### config.mk
export PLATFORM = asap7
export DESIGN_NAME = adder_bist
export DESIGN_NICKNAME = d
export VERILOG_FILES = /design/src/rtl/adder_bist.sv
export SDC_FILE = /design/constraint.sdc
export NUM_CORES = 1
export LEC_CHECK = 0
export ABC_AREA = 1
export BUFFER_PORTS_ARGS = -buffer_cell BUFx2_ASAP7_75t_R
export CORE_MARGIN = 1
export CORE_UTILIZATION = 58
export CORNER = BC
export DETAILED_ROUTE_END_ITERATION = 8
export PLACE_DENSITY = 0.87
export REMOVE_ABC_BUFFERS = 1
export SYNTH_ARGS = -nofsm -noshare
export SYNTH_HDL_FRONTEND = slang
export SYNTH_SLANG_ARGS = --single-unit
### constraint.sdc
# times in ps, capacitances in fF
create_clock -name clk -period 370 [get_ports clk]
set_input_delay 74 -clock clk [delete_from_list [all_inputs] [get_ports clk]]
set_output_delay 74 -clock clk [all_outputs]
set_load 2 [all_outputs]
### src/rtl/adder_bist.sv
// adder_bist: on-chip self-test engine for a WIDTH-bit ripple adder.
// Sweeps every operand combination into the adder and waits SETTLE cycles
// after each one. It then compares {Cout,Sum} with a reference sum and reports
// pass/fail, a saturating error count and the first failing vector.
//
// Build option: define ADDER_BIST_CIN_EN to include carry-in in the sweep
// ({A,B,Cin} = vector index). Without it, Cin is tied to 0 and only {A,B} is
// swept.

module adder_bist #(
    parameter int WIDTH  = 4,
    parameter int SETTLE = 1
) (
    input  logic               clk,
    input  logic               rst,
    input  logic               start,
    output logic [WIDTH-1:0]   A,
    output logic [WIDTH-1:0]   B,
    output logic               Cin,
    input  logic [WIDTH-1:0]   Sum,
    input  logic               Cout,
    output logic               busy,
    output logic               done,
    output logic               pass,
    output logic [15:0]        err_count,
    output logic [2*WIDTH:0]   fail_vec
);

`ifdef ADDER_BIST_CIN_EN
    localparam int vec_w = 2 * WIDTH + 1;
`else
    localparam int vec_w = 2 * WIDTH;
`endif

    localparam logic [vec_w-1:0] vec_last = '1;
    localparam logic [vec_w-1:0] vec_one  = 1;

    // Settle counter counts SETTLE-1 down to 0; keep at least one bit.
    localparam int cnt_w = (SETTLE > 1) ? $clog2(SETTLE) : 1;
    localparam logic [cnt_w-1:0] cnt_load = (SETTLE > 0) ? cnt_w'(SETTLE - 1) : '0;
    localparam logic [cnt_w-1:0] cnt_one  = 1;

    localparam logic [15:0] err_max = 16'hFFFF;

    localparam logic [1:0] st_idle   = 2'd0;
    localparam logic [1:0] st_settle = 2'd1;
    localparam logic [1:0] st_check  = 2'd2;
    localparam logic [1:0] st_done   = 2'd3;

    // With no settle time a freshly driven vector is checked on the next cycle.
    localparam logic [1:0] st_after_drive = (SETTLE == 0) ? st_check : st_settle;

    logic [1:0]         state_q, state_d;
    logic [vec_w-1:0]   vec_q, vec_d;
    logic [cnt_w-1:0]   cnt_q, cnt_d;
    logic [15:0]        err_q, err_d;
    logic [2*WIDTH:0]   fvec_q, fvec_d;
    logic               seen_q, seen_d;
    logic               pass_q, pass_d;

    logic [2*WIDTH:0]   cur_vec;
    logic [WIDTH:0]     expected;
    logic               mismatch;

    // Operand outputs are slices of the vector register, so they are glitch-free
    // and hold steady for the whole settle/check window of each vector.
`ifdef ADDER_BIST_CIN_EN
    always_comb begin
        A   = vec_q[2*WIDTH:WIDTH+1];
        B   = vec_q[WIDTH:1];
        Cin = vec_q[0];
    end
`else
    always_comb begin
        A   = vec_q[2*WIDTH-1:WIDTH];
        B   = vec_q[WIDTH-1:0];
        Cin = 1'b0;
    end
`endif

    // Reference sum at WIDTH+1 bits and comparison against the adder response.
    always_comb begin
        cur_vec  = {A, B, Cin};
        expected = {1'b0, A} + {1'b0, B} + {{WIDTH{1'b0}}, Cin};
        mismatch = (expected != {Cout, Sum});
    end

    // Sweep control and result bookkeeping.
    always_comb begin
        state_d = state_q;
        vec_d   = vec_q;
        cnt_d   = cnt_q;
        err_d   = err_q;
        fvec_d  = fvec_q;
        seen_d  = seen_q;
        pass_d  = pass_q;

        case (state_q)
            st_idle: begin
                if (start) begin
                    vec_d   = '0;
                    err_d   = '0;
                    fvec_d  = '0;
                    seen_d  = 1'b0;
                    pass_d  = 1'b0;
                    cnt_d   = cnt_load;
                    state_d = st_after_drive;
                end
            end

            st_settle: begin
                if (cnt_q == '0) begin
                    state_d = st_check;
                end else begin
                    cnt_d = cnt_q - cnt_one;
                end
            end

            st_check: begin
                if (mismatch) begin
                    if (err_q != err_max) begin
                        err_d = err_q + 16'd1;
                    end
                    if (!seen_q) begin
                        fvec_d = cur_vec;
                        seen_d = 1'b1;
                    end
                end
                if (vec_q == vec_last) begin
                    // Verdict includes this final check, so it is valid in DONE.
                    pass_d  = (err_d == '0);
                    vec_d   = '0;
                    state_d = st_done;
                end else begin
                    vec_d   = vec_q + vec_one;
                    cnt_d   = cnt_load;
                    state_d = st_after_drive;
                end
            end

            st_done: begin
                state_d = st_idle;
            end

            default: begin
                state_d = st_idle;
            end
        endcase
    end

    // State registers with asynchronous active-high reset.
    always_ff @(posedge clk or posedge rst) begin
        if (rst) begin
            state_q <= st_idle;
            vec_q   <= '0;
            cnt_q   <= '0;
            err_q   <= '0;
            fvec_q  <= '0;
            seen_q  <= 1'b0;
            pass_q  <= 1'b0;
        end else begin
            state_q <= state_d;
            vec_q   <= vec_d;
            cnt_q   <= cnt_d;
            err_q   <= err_d;
            fvec_q  <= fvec_d;
            seen_q  <= seen_d;
            pass_q  <= pass_d;
        end
    end

    // Status outputs decoded from registered state.
    always_comb begin
        busy      = (state_q == st_settle) || (state_q == st_check);
        done      = (state_q == st_done);
        pass      = pass_q;
        err_count = err_q;
        fail_vec  = fvec_q;
    end

endmodule

### asap7_excerpts/config.mk
# From asap7/config.mk (excerpt)
# The design's config.mk overrides what is set with ?=.
export DONT_USE_CELLS          = *x1p*_ASAP7* *xp*_ASAP7*
export DONT_USE_CELLS          += SDF* ICG*
export IO_PLACER_H             ?= M4
export IO_PLACER_V             ?= M5
export PLACE_DENSITY ?= 0.60
export MIN_ROUTING_LAYER       ?= M2
export MIN_CLK_ROUTING_LAYER   ?= M4
export MAX_ROUTING_LAYER       ?= M7
### asap7_excerpts/tech.lef
# From asap7/lef/asap7_tech_1x_201209.lef (excerpt)
LAYER M2
  TYPE ROUTING ;
  DIRECTION HORIZONTAL ;
  WIDTH 0.018 ;
  PITCH 0.045 0.036 ;
END M2
LAYER M3
  TYPE ROUTING ;
  DIRECTION VERTICAL ;
  PITCH 0.036 ;
  WIDTH 0.018 ;
END M3
LAYER M4
  TYPE ROUTING ;
  DIRECTION HORIZONTAL ;
  PITCH 0.048 ;
  WIDTH 0.024 ;
END M4
LAYER M5
  TYPE ROUTING ;
  DIRECTION VERTICAL ;
  PITCH 0.048 ;
  WIDTH 0.024 ;
END M5
LAYER M6
  TYPE ROUTING ;
  DIRECTION HORIZONTAL ;
  PITCH 0.064 ;
  WIDTH 0.032 ;
END M6
LAYER M7
  TYPE ROUTING ;
  DIRECTION VERTICAL ;
  PITCH 0.064 ;
  WIDTH 0.032 ;
  TYPE ROUTING ;
  DIRECTION VERTICAL ;
END M7
# From asap7/lef/asap7sc7p5t_28_R_1x_220121a.lef (excerpt)
SITE asap7sc7p5t
  CLASS CORE ;
  SIZE 0.054 BY 0.270 ;
END asap7sc7p5t
### asap7_excerpts/setRC.tcl
# From asap7/setRC.tcl (excerpt)
# Resistance in kohm and capacitance in fF, per um of wire. Final timing uses extracted values instead.
set_layer_rc -layer M2 -resistance 4.62311E-02 -capacitance 1.84542E-01
set_layer_rc -layer M3 -resistance 3.63251E-02 -capacitance 1.53955E-01
set_layer_rc -layer M4 -resistance 2.03083E-02 -capacitance 1.89434E-01
set_layer_rc -layer M5 -resistance 1.93005E-02 -capacitance 1.71593E-01
set_layer_rc -layer M6 -resistance 1.18619E-02 -capacitance 1.76146E-01
set_layer_rc -layer M7 -resistance 1.25311E-02 -capacitance 1.47030E-01
set_wire_rc -signal -resistance 3.23151E-02 -capacitance 1.73323E-01
set_wire_rc -clock -resistance 5.13971E-02 -capacitance 1.44549E-01
### asap7_excerpts/cells.lib
/* An excerpt, not the whole library; the values are those that the flow read. Cells: for some kinds
   of gate, the type with the most instances after synthesis of run 1. Some cells of the worst setup
   path after layout of run 1 are included. Delay tables are given for some arcs of that path, cut
   to the rows and columns near its slews and loads. Of an arc's conditions, only those that set its
   delay on the path are kept. All files have the units and conditions of the first. Everything else
   is left out. */
/* asap7/lib/NLDM/asap7sc7p5t_AO_RVT_FF_nldm_211120.lib.gz */
library (asap7sc7p5t_AO_RVT_FF_nldm_211120) {
  delay_model : table_lookup;
  capacitive_load_unit (1,ff);
  leakage_power_unit : "1pW";
  time_unit : "1ps";
  voltage_unit : "1V";
  input_threshold_pct_fall : 50;
  input_threshold_pct_rise : 50;
  nom_temperature : 0;
  nom_voltage : 0.77;
  output_threshold_pct_fall : 50;
  output_threshold_pct_rise : 50;
  slew_lower_threshold_pct_fall : 10;
  slew_lower_threshold_pct_rise : 10;
  slew_upper_threshold_pct_fall : 90;
  slew_upper_threshold_pct_rise : 90;
  operating_conditions (PVT_0P77V_0C) {
    process : 1;
    temperature : 0;
    voltage : 0.77;
  }
  lu_table_template (delay_template_7x7_x1) {
    variable_1 : input_net_transition;
    variable_2 : total_output_net_capacitance;
  }
  cell (AOI21x1_ASAP7_75t_R) {
    area : 0.11664;
    pin (Y) {
      direction : output;
      function : "(!A1 * !B) + (!A2 * !B)";
      timing () {
        related_pin : "B";
        timing_sense : negative_unate;
        timing_type : combinational;
        when : "(A1 * !A2)";
        cell_rise (delay_template_7x7_x1) {
          index_1 ("5, 10");
          index_2 ("0.72, 1.44");
          values ( \
            "7.57425, 9.47029", \
            "9.04459, 10.9626" \
          );
        }
      }
    }
    pin (A1) {
      direction : input;
      capacitance : 1.23979;
      rise_capacitance : 1.22328;
      fall_capacitance : 1.23979;
    }
    pin (A2) {
      direction : input;
      capacitance : 1.08977;
      rise_capacitance : 1.08884;
      fall_capacitance : 1.08977;
    }
    pin (B) {
      direction : input;
      capacitance : 1.24162;
      rise_capacitance : 1.24162;
      fall_capacitance : 1.23913;
    }
  }
}
/* asap7/lib/NLDM/asap7sc7p5t_INVBUF_RVT_FF_nldm_220122.lib.gz */
library (asap7sc7p5t_INVBUF_RVT_FF_nldm_211120) {
  lu_table_template (delay_template_7x7_x1) {
    variable_1 : input_net_transition;
    variable_2 : total_output_net_capacitance;
  }
  cell (INVx1_ASAP7_75t_R) {
    area : 0.04374;
    leakage_power () {
      value : 32.6162;
    }
    pin (Y) {
      direction : output;
      function : "!A";
      timing () {
        related_pin : "A";
        timing_sense : negative_unate;
        timing_type : combinational;
        cell_fall (delay_template_7x7_x1) {
          index_1 ("5, 10, 20");
          index_2 ("0.72, 1.44, 2.88");
          values ( \
            "4.69356, 6.37879, 9.72935", \
            "5.91043, 7.93671, 11.3697", \
            "7.4414, 10.1602, 14.3589" \
          );
        }
      }
    }
    pin (A) {
      direction : input;
      capacitance : 0.683716;
      rise_capacitance : 0.683678;
      fall_capacitance : 0.683716;
    }
  }
}
/* asap7/lib/NLDM/asap7sc7p5t_OA_RVT_FF_nldm_211120.lib.gz */
library (asap7sc7p5t_OA_RVT_FF_nldm_211120) {
  lu_table_template (delay_template_7x7_x1) {
    variable_1 : input_net_transition;
    variable_2 : total_output_net_capacitance;
  }
  cell (OAI21x1_ASAP7_75t_R) {
    area : 0.11664;
    pin (Y) {
      direction : output;
      function : "(!A1 * !A2) + (!B)";
      timing () {
        related_pin : "A1";
        timing_sense : negative_unate;
        timing_type : combinational;
        cell_rise (delay_template_7x7_x1) {
          index_1 ("10, 20");
          index_2 ("0.72, 1.44");
          values ( \
            "9.12952, 11.0154", \
            "11.6419, 13.9745" \
          );
        }
      }
    }
    pin (A1) {
      direction : input;
      capacitance : 1.23921;
      rise_capacitance : 1.23921;
      fall_capacitance : 1.22492;
    }
    pin (A2) {
      direction : input;
      capacitance : 1.07892;
      rise_capacitance : 1.07761;
      fall_capacitance : 1.07892;
    }
    pin (B) {
      direction : input;
      capacitance : 1.37889;
      rise_capacitance : 1.37827;
      fall_capacitance : 1.37889;
    }
  }
}
/* asap7/lib/NLDM/asap7sc7p5t_SIMPLE_RVT_FF_nldm_211120.lib.gz */
library (asap7sc7p5t_SIMPLE_RVT_FF_nldm_250407) {
  lu_table_template (delay_template_7x7) {
    variable_1 : input_net_transition;
    variable_2 : total_output_net_capacitance;
  }
  cell (FAx1_ASAP7_75t_R) {
    area : 0.20412;
    pin (CON) {
      direction : output;
      function : "(!A * !B) + (!A * !CI) + (!B * !CI)";
      timing () {
        related_pin : "CI";
        timing_sense : negative_unate;
        timing_type : combinational;
        when : "(!A * B)";
        cell_rise (delay_template_7x7) {
          index_1 ("5, 10, 20");
          index_2 ("0.72, 1.44, 2.88");
          values ( \
            "13.4748, 17.357, 24.9282", \
            "14.9002, 18.8075, 26.4331", \
            "17.9819, 21.8717, 29.5052" \
          );
        }
      }
    }
    pin (SN) {
      direction : output;
      function : "(A * B * !CI) + (A * !B * CI) + (!A * B * CI) + (!A * !B * !CI)";
    }
    pin (A) {
      direction : input;
      capacitance : 2.04328;
      rise_capacitance : 2.04328;
      fall_capacitance : 2.0414;
    }
    pin (B) {
      direction : input;
      capacitance : 2.24198;
      rise_capacitance : 2.23871;
      fall_capacitance : 2.24198;
    }
    pin (CI) {
      direction : input;
      capacitance : 1.65129;
      rise_capacitance : 1.64904;
      fall_capacitance : 1.65129;
    }
  }
  cell (NAND2x1_ASAP7_75t_R) {
    area : 0.08748;
    cell_leakage_power : 73.0228;
    leakage_power () {
      value : 73.0228;
    }
    pin (Y) {
      direction : output;
      function : "(!A) + (!B)";
      timing () {
        related_pin : "B";
        timing_sense : negative_unate;
        timing_type : combinational;
        cell_fall (delay_template_7x7) {
          index_1 ("5, 10, 20");
          index_2 ("1.44, 2.88, 5.76");
          values ( \
            "6.60964, 9.56679, 15.401", \
            "8.04685, 11.0664, 16.9149", \
            "9.95867, 13.8238, 19.9753" \
          );
        }
      }
    }
    pin (A) {
      direction : input;
      capacitance : 1.07898;
      rise_capacitance : 1.07898;
      fall_capacitance : 1.04531;
    }
    pin (B) {
      direction : input;
      capacitance : 1.08055;
      rise_capacitance : 1.07894;
      fall_capacitance : 1.08055;
    }
  }
  cell (NOR2x2_ASAP7_75t_R) {
    area : 0.1458;
    pin (Y) {
      direction : output;
      function : "(!A * !B)";
      timing () {
        related_pin : "B";
        timing_sense : negative_unate;
        timing_type : combinational;
        cell_fall (delay_template_7x7) {
          index_1 ("20, 40, 80, 160");
          index_2 ("1.44, 2.88, 5.76");
          values ( \
            "8.93499, 11.553, 15.7468", \
            "11.2469, 14.6501, 20.1329", \
            "14.3224, 18.793, 26.023", \
            "18.4472, 24.3319, 33.7411" \
          );
        }
      }
    }
    pin (A) {
      direction : input;
      capacitance : 2.10831;
      rise_capacitance : 2.03878;
      fall_capacitance : 2.10831;
    }
    pin (B) {
      direction : input;
      capacitance : 2.22658;
      rise_capacitance : 2.22658;
      fall_capacitance : 2.22236;
    }
  }
  cell (XOR2x2_ASAP7_75t_R) {
    area : 0.16038;
    pin (Y) {
      direction : output;
      function : "(A * !B) + (!A * B)";
      timing () {
        related_pin : "A";
        timing_sense : non_unate;
        timing_type : combinational;
        cell_fall (delay_template_7x7) {
          index_1 ("20, 40");
          index_2 ("1.44, 2.88");
          values ( \
            "23.4707, 26.0325", \
            "28.8609, 31.5017" \
          );
        }
      }
    }
    pin (A) {
      direction : input;
      capacitance : 0.995826;
      rise_capacitance : 0.918719;
      fall_capacitance : 0.995826;
    }
    pin (B) {
      direction : input;
      capacitance : 1.08174;
      rise_capacitance : 1.08174;
      fall_capacitance : 1.0752;
    }
  }
}
/* asap7/lib/NLDM/asap7sc7p5t_SEQ_RVT_FF_nldm_220123.lib */
library (asap7sc7p5t_SEQ_RVT_FF_nldm_220123) {
  cell (DFFASRHQNx1_ASAP7_75t_R) {
    area : 0.37908;
    leakage_power () {
      value : 190.671;
    }
    pin (QN) {
      direction : output;
      function : "IQN";
    }
    pin (CLK) {
      direction : input;
      capacitance : 0.503152;
      rise_capacitance : 0.503152;
      fall_capacitance : 0.502958;
    }
    pin (D) {
      direction : input;
      capacitance : 0.623429;
      rise_capacitance : 0.623429;
      fall_capacitance : 0.620511;
    }
    pin (RESETN) {
      direction : input;
      capacitance : 0.802909;
      rise_capacitance : 0.802909;
      fall_capacitance : 0.800303;
    }
    pin (SETN) {
      direction : input;
      capacitance : 1.16446;
      rise_capacitance : 1.16211;
      fall_capacitance : 1.16446;
    }
    ff (IQN,IQNN) {
      clear : "!SETN";
      clocked_on : "CLK";
      next_state : "!D";
      preset : "!RESETN";
    }
  }
}
Yosys cells after proc, flatten, opt, wreduce, memory -nomap -nowiden
Index checks and enable logic that the tools add are counted.
{ "totals": {"wordCells": 58, "reg_bits": 38, "output_inout_bits": 37, "inputBits": 8} }
{ "classes": {"addsub": 4, "n_reduce_logical": 11, "mux": 24, "n_eq_ne": 12} }
{ "ops": {"columns": ["cell", "count"], "rows": [
  ["16-bit two-way mux", 4],
  ["16-bit one-hot mux with 2 select lines", 1],
  ["9-bit two-way mux", 3],
  ["9-bit one-hot mux with 2 select lines", 1],
  ["16-bit by 1-bit adder with 16-bit output (second input constant)", 1],
  ["16-bit zero test", 1],
  ["8-bit two-way mux", 2],
  ["16-bit inequality test (second input constant)", 1],
  ["8-bit one-hot mux with 2 select lines", 1],
  ["2-bit inequality test (second input constant)", 6],
  ["3-bit AND reduction", 3],
  ["8-bit by 1-bit adder with 8-bit output (second input constant)", 1],
  ["8-bit == test (second input constant)", 1],
  ["2-bit one-hot mux with 4 select lines", 1],
  ["2-bit two-way mux", 3],
  ["4-bit by 4-bit adder with 5-bit output", 1],
  ["1-bit two-way mux", 5],
  ["5-bit inequality test", 1],
  ["2-bit == test (second input constant)", 2],
  ["1-bit one-hot mux with 2 select lines", 2],
  ["2-bit AND reduction", 2],
  ["4-bit AND reduction", 1],
  ["1-bit one-hot mux with 3 select lines", 1],
  ["3-bit nonzero test", 1],
  ["5 further kinds", 5]
]} }

Depth between registers and ports, before layout
Gate-level depths: netlist of run 1.
{ "depth": {"depth_word": 7, "depth_mapped": 16} }

Worst setup path before layout of run 1
No wires, ideal clock.
{ "synth_path": {"path_type": "register to register", "from": "register vec_q[4]", "to": "register pass_q, in the netlist pass", "path_buffers": 1, "setup_slack_ps": 81.0, "setup_ps": 15.0, "arrival_ps": 274.0, "synth_period_minus_slack_ps": 289.0, "required_ps": 355.0, "path_stages_with_launch": 15, "cell_sequence": "DFFASRHQNx1 > NOR2x2 > FAx1 > XOR2x2 > XNOR2x1 > INVx1 > NAND2x1 > NOR2x2 > NAND2x2 > BUFx6f > NOR2x1 > AO21x1 > NOR3x1 > NAND2x1 > OAI21x1"} }
{ "synth_between": {"elab_chain_len": 7} }
{ "synth_lines": {"columns": ["item", "line_no", "text"], "rows": [
  ["start, declared", "54", "logic [vec_w-1:0] vec_q, vec_d;"],
  ["start signal, assigned", "163", "vec_q <= vec_d;"],
  ["4-bit by 4-bit adder with 5-bit output", "84", "expected = {1'b0, A} + {1'b0, B} + {{WIDTH{1'b0}}, Cin};"],
  ["5-bit inequality test", "85", "mismatch = (expected != {Cout, Sum});"],
  ["16-bit two-way mux", "120", "if (mismatch) begin"],
  ["16-bit two-way mux", "98", "case (state_q)"],
  ["16-bit zero test", "131", "pass_d = (err_d == '0);"],
  ["1-bit two-way mux", "129", "if (vec_q == vec_last) begin"],
  ["1-bit one-hot mux with 2 select lines", "98", null],
  ["end signal, assigned", "168", "pass_q <= pass_d;"],
  ["end, declared", "59", "logic pass_q, pass_d;"]
]} }
Several ways; a longest one is shown, not always the timed one. The select of a mux whose other input is x is not followed.
A chain may end at the register's enable or synchronous reset.

Worst setup path after layout of run 1
{ "layout_path": {"from": "register vec_q[0]", "to": "register pass_q, in the netlist pass"} }
The elaborated chain is that of the path after synthesis.

Use of the excerpt's cells after synthesis of run 1
{ "synth_cells_by_type": {"columns": ["cell_type", "count", "total_area_um2"], "rows": [
  ["INVx1", 46, 2.012],
  ["NAND2x1", 37, 3.237],
  ["DFFASRHQNx1", 36, 13.647],
  ["XOR2x2", 14, 2.245],
  ["OAI21x1", 13, 1.516],
  ["AOI21x1", 10, 1.166],
  ["NOR2x2", 5, 0.729],
  ["FAx1", 1, 0.204],
  ["types not in the excerpt (27)", 129, 13.749],
  ["all cells", 291, 38.506]
]} }

Slew, load and delay along the final worst setup path of run 1
With extracted wires. A load is pins plus wire; the timer also models wire resistance, so a delay can differ from the table's value at that load.
{ "layout_path_start": {"path_type": "register to register", "launch_clock_arrival_ps": 39.7} }
{ "layout_path_arcs": {"columns": ["cell_type", "arc", "edge_in_out", "wire_delay_in_ps", "in_slew_ps", "fanout", "load_cap_fF", "cell_delay_ps", "out_arrival_ps"], "rows": [
  ["DFFASRHQNx1", "CLK to QN", "rise to rise", 0.0, 27.5, 6, 7.84, 67.4, 107.1],
  ["NOR2x2", "B to Y", "rise to fall", 0.6, 57.4, 2, 3.02, 16.7, 124.4],
  ["FAx1", "CI to CON", "fall to rise", 0.2, 19.9, 2, 1.89, 24.2, 148.7],
  ["FAx1", "CON to SN", "rise to fall", 0.0, 38.1, 1, 1.18, 16.0, 164.7],
  ["XOR2x2", "B to Y", "fall to rise", 0.1, 28.3, 2, 2.26, 31.6, 196.4],
  ["INVx1", "A to Y", "rise to fall", 0.2, 11.8, 1, 1.32, 7.9, 204.5],
  ["AOI21x1", "B to Y", "fall to rise", 0.1, 9.6, 1, 1.25, 10.3, 215.0],
  ["NAND2x1", "B to Y", "rise to fall", 0.1, 13.1, 1, 2.21, 10.3, 225.4],
  ["NOR2x2", "A to Y", "fall to rise", 0.2, 14.3, 5, 7.94, 17.0, 242.6],
  ["NAND2x2", "B to Y", "rise to fall", 1.2, 28.6, 13, 15.10, 25.1, 268.9],
  ["NAND2x1", "B to Y", "fall to rise", 0.7, 42.6, 3, 2.86, 23.1, 292.7],
  ["XOR2x2", "A to Y", "rise to fall", 0.3, 27.7, 2, 2.20, 26.8, 319.7],
  ["NOR3x1", "B to Y", "fall to rise", 0.3, 11.0, 1, 1.21, 10.9, 330.9],
  ["NAND2x1", "A to Y", "rise to fall", 0.1, 15.4, 1, 1.54, 9.1, 340.1],
  ["OAI21x1", "A1 to Y", "fall to rise", 0.2, 12.0, 1, 1.08, 10.6, 350.9]
]} }
{ "layout_capture": {"arrival_ps": 351.0, "required_ps": 397.6, "setup_slack_ps": 46.6} }

==> impl.org, run 1 <==
** Clocking
- Clock-pin slew was measured on the worst setup and hold paths at 27 ps.
- In this run, post-CTS hold repair placed 0 buffers.
- Clk Tree Root Cell :: BUFx2
- TritonCTS built the clock tree.
- In this run, post-CTS repair resized a total of 0 instances.
- Clock tree synthesis found a total of 36 sinks.
- The number of clock buffers added by TritonCTS is 5.
- H-tree depth :: 2
- Clock insertion delay at the later pin of the skew report :: 40 ps
- Number of setup buffers added after CTS :: 0
- The longest clock path from root to sink contains 2 buffers.

** Layout
- The library cells used most frequently in the layout, excluding fill and tap cells, are BUFx2, INVx1, NAND2x1.
- Most frequent standard cell in the layout excluding fill and tap cells :: BUFx2
- The repair_antennas step left the layout with diodes totalling 0.
- Counting the fill cells in the layout gives 349.
- Once layout is complete, the utilization of the core stands at 70.1%.
- Area overhead of the layout relative to synthesis :: 15.4%
- Fraction of final layout cells with drive strength greater than 1 :: 26.8%
- For this run, the post-layout net count is 373.

** STA
- RSZ-0062 raised after global routing :: no
- Final worst clock skew :: 4.71 ps
- Setup violations remaining at the end of the flow were counted as 0.
- The count of pins over their slew limit is 0.
- Slack of the critical path :: 46.6 ps
- The worst path in the final design needs a cycle of 323 ps, including I/O delays and setup.
- Relative max-transition margin :: 29.3%
- The total count of hold-check failures in the final report is 0.
- After routing, the total negative slack on setup checks comes to 0 ps.
- Of the available clock period, the critical path in the final layout requires 87.4%.
- Slew at the pin closest to its max-slew limit :: 226 ps
- Fmax :: 3090 MHz

** Global routing
- Via count of the first global-routing pass :: 2605
- Pin count of the biggest net entering global routing :: 37
- First-pass GRT wire length :: 1230 um
- After global routing the overflow that remains totals 0.
- Overall Global Routing Usage :: 9.47%

** Yosys
- Summing the areas of all fa, ha and maj instances in the mapped netlist gives 0.530% of the synthesized area.
- After Yosys synthesis, XOR and XNOR cells account for 8.03% of the synthesized area.
- Mean instance size in the synthesized netlist :: 0.132 um2
- Total number of yosys warnings :: 1
- Fraction of synthesized cell area taken by the top area cell type :: 35.4%
- Cells taking the most area after synthesis :: DFFASRHQNx1, NAND2x1, NOR2x1
- By area, the combinational part of the netlist is dominated by simple AND/OR/NAND/NOR gates.
- Summing the areas of all and, or, nand and nor instances in the mapped netlist gives 24.6% of the synthesized area.
- Post-synth cell types :: 35
- Summing the areas of all compound-gate instances in the mapped netlist gives 21.8% of the synthesized area.
- Summed instance area of the synthesized netlist :: 38.5 um2
- Counting every instance in the synthesized netlist gives 291.
- Most area-hungry cell type in the Yosys netlist :: DFFASRHQNx1
- Seq/Total Area, Yosys :: 35.4%
- After synthesis the netlist holds a flip-flop and latch count of 36.

** Floorplan
- X dimension of the die :: 10.1 um
- Number of I/O pins :: 45
- The floorplan step defined a die boundary enclosing 103 um2.
- Cell Rows :: 29
- In this run the standard cell core region covers 63.4 um2.
- Starting Density :: 60.7%
- The floorplan step set the die height to 10.1 um.

** Setup path
- Arr. time, crit path :: 351 ps
- Cell seen most often among critical-path stages :: NAND2x1
- In this run the register-to-register setup slack is 47 ps.
- Traced cell by cell, the critical path runs through NOR2x2 > FAx1 > XOR2x2 > INVx1 > AOI21x1 > NAND2x1 > NOR2x2 > NAND2x2 > NAND2x1 > XOR2x2 > NOR3x1 > NAND2x1 > OAI21x1.
- RR Startpoint :: vec_q[0]
- Critical Path Sink Type :: flip-flop
- Worst path slowest cell :: DFFASRHQNx1
- In this run the worst setup path terminates at pass.
- Destination of the worst register-to-register timing path :: pass
- Startpoint Class :: flip-flop
- Number of cells on the worst reg-to-reg path :: 13
- Data on the critical path is required at its endpoint by 398 ps.
- CP peak stage delay :: 67 ps
- Worst setup path class :: reg2reg
- Tracing the worst setup path back leads to its startpoint at vec_q[0].
- In this run the worst path has a maximum fanout of 13.

** Drt
- Before antenna repair, the detailed router went through 3 iterations.
- In this run the remaining antenna-violating nets after routing total 0.
- For this run, design rule violations remaining after detail routing come to 0.
- Dividing the detail-routed via count by the number of cells gives 6.58.
- Wire length reported by the detailed router :: 738 um
- Detailed-route wire length per cell :: 1.74 um
- Vias after detailed routing :: 2782
- DRC marker count from the first detailed-route iteration :: 78

** Flow run
- Across the run, the number of max-cap violations was 0.

** Hold path
- Beginning of the worst hold path :: fail_vec[1]
- The min-delay analysis places its worst path in the category reg2reg.

** Run status
- Run status :: finished clean

** Power and ir drop
- Portion of total power attributed to combinational logic :: 50.0%
- For this design the ratio of total power to cell area is 12300 mW/mm2.
- Maximum ir drop on the vdd rail :: 3.52 mV
- In this run the static leakage power is 23.0 nW.
- Per report_power, the clock group accounts for 17.3% of the total.
- Internal power comes to 0.289 mW.
- For this design the total switching power over the nets is 0.259 mW.
- Of the total power, the share spent switching nets is 47.3%.
- Part of the power in registers :: 32.7%

** Placed design
- Detailed placement ended at an HPWL of 568 um.
- The congestion estimate from routability-driven global placement came to 0.561.
- Number of buffers added on ports :: 42
- Prior to clock tree synthesis, the placed netlist has a worst setup slack of 52.2 ps.
==> state kept, by name, indices dropped and copies added, names as in the netlist <==
| name | count |
|---|---|
| err_count | 16 |
| fail_vec | 8 |
| pass | 1 |
| seen_q | 1 |
| state_q | 2 |
| vec_q | 8 |
==> critical path: cells and delay by family (launching register included) <==
| family | cells | cell delay [ps] |
|---|---|---|
| buffers and inverters | 1 | 8 |
| AOI/OAI and AO/OA | 2 | 21 |
| and+or+nand+nor | 7 | 112 |
| adders and majority gates | 1 | 40 |
| xor gates and xnor gates | 2 | 58 |
| DFF | 1 | 67 |
==> synth_stat cells <==
master,number
AND2x2,6
AND3x1,4
AO21x1,16
AO21x2,1
AO22x1,4
AO22x2,3
AO32x1,14
AOI21x1,10
AOI22x1,1
BUFx2,6
BUFx3,3
BUFx6f,3
DFFASRHQNx1,36
FAx1,1
INVx1,46
INVx2,4
INVx4,1
INVx5,1
NAND2x1,37
NAND2x2,5
NAND3x1,4
NOR2x1,28
NOR2x2,5
NOR3x1,4
OA21x2,6
OAI21x1,13
OAI22x1,6
OR3x1,1
OR4x1,1
TIEHIx1,1
TIELOx1,1
XNOR2x1,2
XNOR2x2,2
XOR2x1,1
XOR2x2,14
==> area by class of cell <==
class,instances,area [um2],area share (%)
Clock buffer,6,0.598,1.34
Clock inverter,2,0.160,0.361
Inverter,52,2.43,5.48
Multi-Input combinational cell,189,21.2,47.7
Sequential cell,36,13.6,30.7
Tap cell,58,1.69,3.80
Tie cell,38,1.66,3.74
Timing Repair Buffer,42,3.06,6.89
==> power groups by stage <==
stage | combinational [mW] | sequential (mW) | clock, mW
after floorplan | 0.221 | 0.178 | 0
after global placement | 0.270 | 0.181 | 0
after detailed placement | 0.274 | 0.183 | 0
after CTS | 0.275 | 0.179 | 0.0953
after global routing | 0.287 | 0.182 | 0.0982
final | 0.274 | 0.179 | 0.0946
==> kinds of logic (layout without fill, tap and decap cells) <==
logic type,Yosys count,in the layout
buf+inv,64,102
compound gates,74,74
simple gates,95,95
flops,36,36
other cells,2,38
fa+ha+maj,1,1
xor+xnor,19,19
==> stage by stage <==
| stage | std cells | instance area, um2 | total power, mW | hold WS [ps] |
|---|---|---|---|---|
| 2_1_floorplan | 315 | 38.9 | 0.399 | 38.1 |
| 3_3_place_gp | 415 | 43.7 | 0.451 | 39.4 |
| 3_5_place_dp | 415 | 43.7 | 0.456 | 39.6 |
| 4_1_cts | 423 | 44.5 | 0.549 | 39.9 |
| 5_1_grt | 423 | 44.5 | 0.567 | 41.4 |
| 6_report | 423 | 44.5 | 0.548 | 40.0 |
==> worst min path at each step <==
stage / to / slack [ps] / depth (start not counted)
floorplan: fail_vec[1] / 38 / 1
global placement: fail_vec[1] / 39 / 1
detailed placement: fail_vec[1] / 40 / 1
CTS: fail_vec[1] / 40 / 1
global route: fail_vec[1] / 41 / 1
finish: fail_vec[1] / 40 / 1
==> metal layers <==
layer | part of all wire, % | vias up | track usage (%) | wire (um)
M3 | 49 | 233 | 19.1 | 364
M4 | 15 | 32 | 2.96 | 110
M2 | 32 | 1478 | 21.7 | 239
M7 | 0 | - | 0 | 0
M6 | 0 | 0 | 0 | 0
M1 | - | 1039 | - | -
M5 | 3.1 | 0 | 2.41 | 23
No activity file was read; power rests on OpenSTA's default activity.
==> run 2, diff against run 1 <==
Settings changed: CORE_UTILIZATION 58 to 35, PLACE_DENSITY 0.87 to 0.6.
==> run 2 against run 1 <==
  * Via count decreased by 0.93%
  * Non-clock buffer count is 2 higher
  * First-iteration DRC count decreased by 32%
  * Register-to-register slack improved by 2 ps
  * Global-route usage is 3.0 points lower
  * Combinational power about the same
  * Utilization decreased by 28 points
  * Sequential cell count did not move
  * Final cell count increased by 4.7%
  * Routed wire length rose by 7.5%
  * Clock-buffer cell count up 1
  * Critical path type unchanged
  * Largest cell class unchanged
  * Largest power group unchanged
==> impl.org, run 2 (same netlist as run 1, synthesis figures left out) <==
** Run status
- Run status: finished clean (unchanged).

** Clocking
- Clock insertion delay at the later pin of the skew report :: 41 ps (was 40 ps)
- Quantity of gates resized following cts :: 0 (unchanged)
- The buffer count from post-CTS setup fixing is 0 (unchanged).
- Number of sinks on the clock net :: 36 (unchanged)
- Clk Tree Root Cell :: BUFx2 (unchanged)
- The CTS tree is done (unchanged).
- H-tree depth :: 2 (unchanged)
- The clock transition at the registers of the reported paths was 29 ps (was 27 ps).
- Count of hold-fix buffers inserted at cts :: 0 (unchanged)
- Buffer levels on the longest clock path :: 2 (unchanged)
- The CTS buffer count was 5 (unchanged).

** STA
- Final worst clock skew :: 4.54 ps (was 4.71 ps)
- Final-layout setup total negative slack :: 0 ps (unchanged)
- The count of pins over their slew limit is 0 (unchanged).
- The minimum period implied by the final worst setup slack was 321 ps (was 323 ps).
- The number of endpoints failing setup at the final stage came to 0 (unchanged).
- The slew at the pin closest to its max-slew limit is 165 ps (was 226 ps).
- The total count of hold-check failures in the final report came to 0 (unchanged).
- The final critical-path share of the clock period came to 86.8% (was 87.4%).
- The tightest slew margin relative to the limit is 48.4% (was 29.3%).
- Fmax :: 3110 MHz (was 3090 MHz)
- RSZ-0062 raised after global routing: no (unchanged).

** Setup path
- The critical path class is reg2reg (unchanged).
- The critical path startpoint category was a flip-flop (unchanged).
- Highest net fanout along the worst path :: 13 (unchanged)
- The critical register-to-register path startpoint was vec_q[0] (unchanged).
- Destination of the worst register-to-register timing path :: pass (unchanged)
- The number of cell instances on the worst register-to-register path is 13 (unchanged).
- CP peak stage delay :: 67 ps (about the same)
- Setup slack of the most critical reg-to-reg path :: 49 ps (was 47 ps)
- Arr. time, crit path :: 349 ps (was 351 ps)
- The worst-path cell with the longest stage delay is DFFASRHQNx1 (unchanged).
- Cell seen most often among critical-path stages :: NAND2x1 (unchanged)
- Required @ worst endpoint :: 397 ps (was 398 ps)
- Chain of cells forming the critical path :: NOR2x2 > FAx1 > XOR2x2 > XNOR2x1 > INVx1 > NAND2x1 > NOR2x2 > NAND2x2 > NAND2x1 > XOR2x2 > NOR3x1 > NAND2x1 > OAI21x1 (was NOR2x2 > FAx1 > XOR2x2 > INVx1 > AOI21x1 > NAND2x1 > NOR2x2 > NAND2x2 > NAND2x1 > XOR2x2 > NOR3x1 > NAND2x1 > OAI21x1)
- The kind of end point of the critical path was a flip-flop (unchanged).

** Layout
- Commonest cells after routing, fill and taps aside :: BUFx2, INVx1, NAND2x1 (unchanged)
- The area used by multi-input combinational logic was 21.2 um2 (unchanged).
- The flip-flop count of the largest register after layout was 16 (unchanged).
- The layout overhead on the synthesized area came to 17.7% (was 15.4%).
- Count of fill cells added during filler insertion :: 580 (was 349)
- Register cell area after layout :: 13.6 um2 (unchanged)
- The layout cell share with drive strength beyond 1 is 27.2% (was 26.8%).
- Final nets :: 375 (was 373)
- The most common cell after layout, fill and taps aside was BUFx2 (unchanged).
- Utilization of the core after routing :: 42.4% (was 70.1%)
- The count of inserted antenna diode cells came to 0 (unchanged).

** Placed design
- Number of buffers added on ports :: 42 (unchanged)
- GPL Wtd Cong :: 0.509 (was 0.561)
- Dpl hpwl :: 611 um (was 568 um)

** Drt
- Post-route M2 wirelength :: 303 um (was 239 um)
- The routed length on M3 came to 402 um (was 364 um).
- Number of routed nets with antenna violations :: 0 (unchanged)
- The DRC violation count after routing came to 0 (unchanged).
- The wire length on M4 was 62 um (was 110 um).
- Wire length reported by the detailed router :: 793 um (was 738 um)
- The length of the first detailed-routing pass in iterations came to 2 (was 3).
- The routed via count was 2756 (was 2782).
- DRC marker count from the first detailed-route iteration :: 53 (was 78)
- The highest signal layer in the routed design is M5 (unchanged).
- The vias per cell is 6.22 (was 6.58).
- Detailed-route wire length per cell :: 1.79 um (was 1.74 um)

** Floorplan
- The starting density of the core came to 36.0% (was 60.7%).
- The standard cell core area came to 107 um2 (was 63.4 um2).
- Die footprint :: 156 um2 (was 103 um2)
- The placement row count was 38 (was 29).
- The die width was 12.5 um (was 10.1 um).
- The top-level I/O count is 45 (unchanged).
- The chip height was 12.5 um (was 10.1 um).

** Power and ir drop
- Power density over the cells :: 12500 mW/mm2 (was 12300 mW/mm2)
- Maximum ir drop on the vdd rail :: 4.01 mV (was 3.52 mV)
- Total power after layout :: 0.568 mW (was 0.548 mW)
- The leakage power was 23.4 nW (was 23.0 nW).

** Global routing
- The overall overflow remaining after global route came to 0 (unchanged).
- Pin count of the biggest net entering global routing :: 26 (was 37)
- The combined global-route utilization of all metal layers came to 6.52% (was 9.47%).
- Via count of the first global-routing pass :: 2591 (was 2605)
- First-pass GRT wire length :: 1280 um (was 1230 um)

** Flow run
- Max-Cap Viols :: 0 (unchanged)

** Hold path
- The worst hold path endpoint is fail_vec[1] (unchanged).
- The startpoint of the lowest-slack hold path was fail_vec[1] (unchanged).
- The number of cells traversed by the worst hold path came to 1 (unchanged).
- Hold crit path type :: reg2reg (unchanged)
## run 2: cell count changes in the layout (fill, tap and decap cells not counted)
cell	previous run	this run
INVx3	1	0
INVx4	2	1
BUFx12	1	2
INVx5	1	2
BUFx3	0	2
## run 2: stage by stage
stage               cells  setup WS, ps  hold WS [ps]  instance area (um2)
CTS                   443          48.7          40.6                 45.3
detailed placement    435          54.2          40.1                 44.4
floorplan             315          70.0          38.1                 38.9
global route          443          37.2          42.4                 45.3
finish                443          48.7          40.0                 45.3
global placement      435          59.1          39.6                 44.4
## run 2: how the worst max path moves through the flow
stage          startpoint    to  slack [ps]  cells past startpoint
6_report         vec_q[0]  pass          49                     13
5_1_grt          vec_q[0]  pass          37                     13
4_1_cts          vec_q[0]  pass          49                     13
3_5_place_dp     vec_q[0]  pass          54                     13
3_3_place_gp     vec_q[0]  pass          59                     13
2_1_floorplan    vec_q[0]  pass          70                     13
## run 2: critical path, delay by kind of cell (launching register included)
family,cells,cell delay [ps]
buffers and inverters,1,8
AND/OR/NAND/NOR,7,118
AO/OA/AOI/OAI,1,9
flip-flops,1,67
adder cells (fa/ha/maj),1,24
XOR/XNOR,3,77
## run 2: report_power, final
part           internal (mW)  total [mW]  switching, mW
clock                 0.0572       0.113         0.0553
sequential             0.138       0.179         0.0414
combinational          0.113       0.277          0.164
## run 2: final cells by class
type	instances	share of cell area, %
multi-input cells	189	46.8
flip-flops and latches	36	30.1
repair buffers	44	7.14
inverters	52	5.37
well taps	76	4.89
tie cells	38	3.67
clock buffers	7	1.83
clock inverters	1	0.225
## run 2: per-layer routing
metal / vias up / global-route usage [%]
M1: 1044 / -
M2: 1542 / 14.8
M3: 143 / 13.4
M4: 27 / 1.96
M5: 0 / 1.57
M6: 0 / 0
M7: - / 0
==> run 3, diff against run 2 <==
Settings changed: BUFFER_PORTS_ARGS -buffer_cell BUFx2_ASAP7_75t_R to default, DONT_BUFFER_PORTS from default to 1, PLACE_DENSITY 0.6 to 0.56.
==> run 3 against run 2 <==
  * Final cell count decreased by 9.7%
  * Utilization decreased by 3.1 points
  * Hold slack got worse by 0.10 ps
  * Die area unchanged
  * Critical path type unchanged
  * Critical endpoint unchanged
==> impl.org, run 3 (same netlist as run 1, synthesis figures left out) <==
** Clocking
- The clock transition at the registers of the reported paths is 26 ps (was 29 ps).
- Number of setup buffers added after CTS :: 0 (unchanged)
- Number of sinks on the clock net :: 36 (unchanged)
- The number of buffers on the longest clock path is 2 (unchanged).
- The later-pin clock latency in the skew report came to 40 ps (was 41 ps).
- H-tree depth :: 2 (unchanged)
- CTS tree :: done (unchanged)
- Num CTS Buffers :: 5 (unchanged)
- Clk Tree Root Cell :: BUFx2 (unchanged)
- The post-cts resize count came to 0 (unchanged).
- The number of hold buffers added after CTS is 0 (unchanged).

** Setup path
- The worst reg2reg path endpoint is pass (unchanged).
- Number of cells on the worst reg-to-reg path :: 13 (unchanged)
- Critical Path Sink Type :: flip-flop (unchanged)
- The critical path startpoint category is a flip-flop (unchanged).
- The critical register-to-register path startpoint was vec_q[0] (unchanged).
- CP peak stage delay :: 67 ps (about the same)
- The arrival time at the worst endpoint is 350 ps (was 349 ps).
- Critical Path Sink :: pass (unchanged)
- The register-to-register setup slack came to 47 ps (was 49 ps).
- Setup crit start :: vec_q[0] (unchanged)
- Highest net fanout along the worst path :: 13 (unchanged)
- Top Family by Delay on Critical Path :: simple AND/OR/NAND/NOR gates (unchanged)
- The required time at the worst-slack endpoint is 397 ps (about the same).
- CP bufs+invs :: 1 (unchanged)
- The critical path class was reg2reg (unchanged).
- The logic depth of the worst path, buffers included is 13 (unchanged).
- Chain of cells forming the critical path: NOR2x2 > FAx1 > XOR2x2 > INVx1 > AOI21x1 > NAND2x1 > NOR2x2 > NAND2x2 > NAND2x1 > XOR2x2 > NOR3x1 > NAND2x1 > OAI21x1 (was NOR2x2 > FAx1 > XOR2x2 > XNOR2x1 > INVx1 > NAND2x1 > NOR2x2 > NAND2x2 > NAND2x1 > XOR2x2 > NOR3x1 > NAND2x1 > OAI21x1).
- The worst-path cell with the longest stage delay was DFFASRHQNx1 (unchanged).
- Cell seen most often among critical-path stages :: NAND2x1 (unchanged)

** STA
- The final critical-path share of the clock period was 87.2% (was 86.8%).
- The tightest slew margin relative to the limit is 24.4% (was 48.4%).
- The minimum period implied by the final worst setup slack came to 323 ps (was 321 ps).
- The count of pins over their slew limit was 0 (unchanged).
- # setup viols final :: 0 (unchanged)
- The peak clock frequency supported by timing came to 3100 MHz (was 3110 MHz).
- Number of hold violations in the final report :: 0 (unchanged)
- Final worst clock skew :: 3.61 ps (was 4.54 ps)
- The slew at the pin closest to its max-slew limit was 242 ps (was 165 ps).
- The setup slack after layout is 47.2 ps (was 48.7 ps).
- RSZ-0062 raised after global routing :: no (unchanged)
- The summed negative setup slack over all endpoints is 0 ps (unchanged).

** Global routing
- GR M4 Demand/Resource :: 2.75% (was 1.96%)
- Via count of the first global-routing pass :: 2258 (was 2591)
- Pin count of the biggest net entering global routing :: 37 (was 26)
- Global Route M2 Usage :: 15.6% (was 14.8%)
- The combined global-route utilization of all metal layers is 6.55% (was 6.52%).
- The busiest layer in global routing is M2 (unchanged).
- Remaining global-route overflow :: 0 (unchanged)
- The wire length of the first global-routing pass came to 1240 um (was 1280 um).
- M3 Use GR :: 12.0% (was 13.4%)

** Run status
- Run status :: finished clean (unchanged)

** Layout
- The number of nets in the final layout is 332 (was 375).
- Most frequent standard cell in the layout excluding fill and tap cells :: INVx1 (was BUFx2)
- Fraction of final layout cells with drive strength greater than 1 :: 17.6% (was 27.2%)
- Number of flip-flops under the largest register name :: 16 (unchanged)
- Commonest cells after routing, fill and taps aside :: INVx1, NAND2x1, DFFASRHQNx1, TIEHIx1, NOR2x1 (was BUFx2, INVx1, NAND2x1)
- Ant diodes :: 0 (unchanged)
- Area overhead of the layout relative to synthesis :: 9.16% (was 17.7%)

** Flow run
- The count of max-cap constraint violations was 0 (unchanged).

** Floorplan
- The placement row count is 38 (unchanged).
- Starting Density :: 36.0% (unchanged)
- Number of I/O pins :: 45 (unchanged)
- The die width came to 12.5 um (unchanged).
- Vertical die dimension :: 12.5 um (unchanged)
- The overall die area is 156 um2 (unchanged).
- The standard cell core area was 107 um2 (unchanged).

** Power and ir drop
- Power density over the cells :: 12500 mW/mm2 (about the same)
- Leak Pwr :: 20.6 nW (was 23.4 nW)
- Maximum ir drop on the vdd rail :: 3.20 mV (was 4.01 mV)

** Drt
- Via density per instance :: 6.51 (was 6.22)
- First-pass detailed-route iteration total :: 4 (was 2)
- Wire length reported by the detailed router :: 813 um (was 793 um)
- The wire length per cell after detailed routing came to 2.03 um (was 1.79 um).
- Number of routed nets with antenna violations :: 0 (unchanged)
- The DRC violation count after routing came to 0 (unchanged).
- The routed via count came to 2603 (was 2756).
- DRC marker count from the first detailed-route iteration :: 20 (was 53)

** Placed design
- GPL Wtd Cong :: 0.539 (was 0.509)
- The pre-CTS setup slack is 53.2 ps (was 54.2 ps).
- Dpl hpwl :: 612 um (was 611 um)
- The number of buffers inserted by port buffering was 0 (was 42).

** Hold path
- Hold crit path type :: reg2reg (unchanged)
- The startpoint of the lowest-slack hold path is fail_vec[1] (unchanged).
run 3: worst min path at each step:
stage / endpoint / cells after the start
after floorplan: fail_vec[1] / 1
after detailed placement: fail_vec[1] / 1
after CTS: fail_vec[1] / 1
final: fail_vec[1] / 1
after global routing: fail_vec[1] / 1
after global placement: fail_vec[1] / 1
run 3: routing by layer:
layer | up-vias | wire length [um]
M1 | 958 | -
M2 | 1473 | 328
M3 | 133 | 367
M4 | 39 | 78
M5 | 0 | 38
M6 | 0 | 0
M7 | - | 0
run 3: area by class of cell:
cell class | count | area [um2]
Clock buffer | 7 | 0.714
Tie cell | 38 | 1.66
Timing Repair Buffer | 1 | 0.0875
Fill cell | 571 | 64.9
Multi-Input combinational cell | 189 | 21.2
Clock inverter | 1 | 0.0729
Inverter | 52 | 2.43
Tap cell | 76 | 2.22
Sequential cell | 36 | 13.6
run 3: power by group:
group | total [mW] | internal [mW] | switching [mW]
Sequential | 0.179 | 0.138 | 0.0414
Clock | 0.0959 | 0.0440 | 0.0519
Combinational | 0.249 | 0.0912 | 0.158
Total | 0.524 | 0.273 | 0.251
run 3: stage by stage:
| step | utilization (%) | total power [mW] | hold WS [ps] | cell area [um2] | instances |
|---|---|---|---|---|---|
| after global placement | 38.6 | 0.433 | 39.4 | 41.2 | 392 |
| after CTS | 39.3 | 0.530 | 39.9 | 42.0 | 400 |
| after global routing | 39.3 | 0.548 | 41.1 | 42.0 | 400 |
| after detailed placement | 38.6 | 0.434 | 39.6 | 41.2 | 392 |
| after floorplan | - | 0.399 | 38.1 | 38.9 | 315 |
| final | 39.3 | 0.524 | 39.9 | 42.0 | 400 |
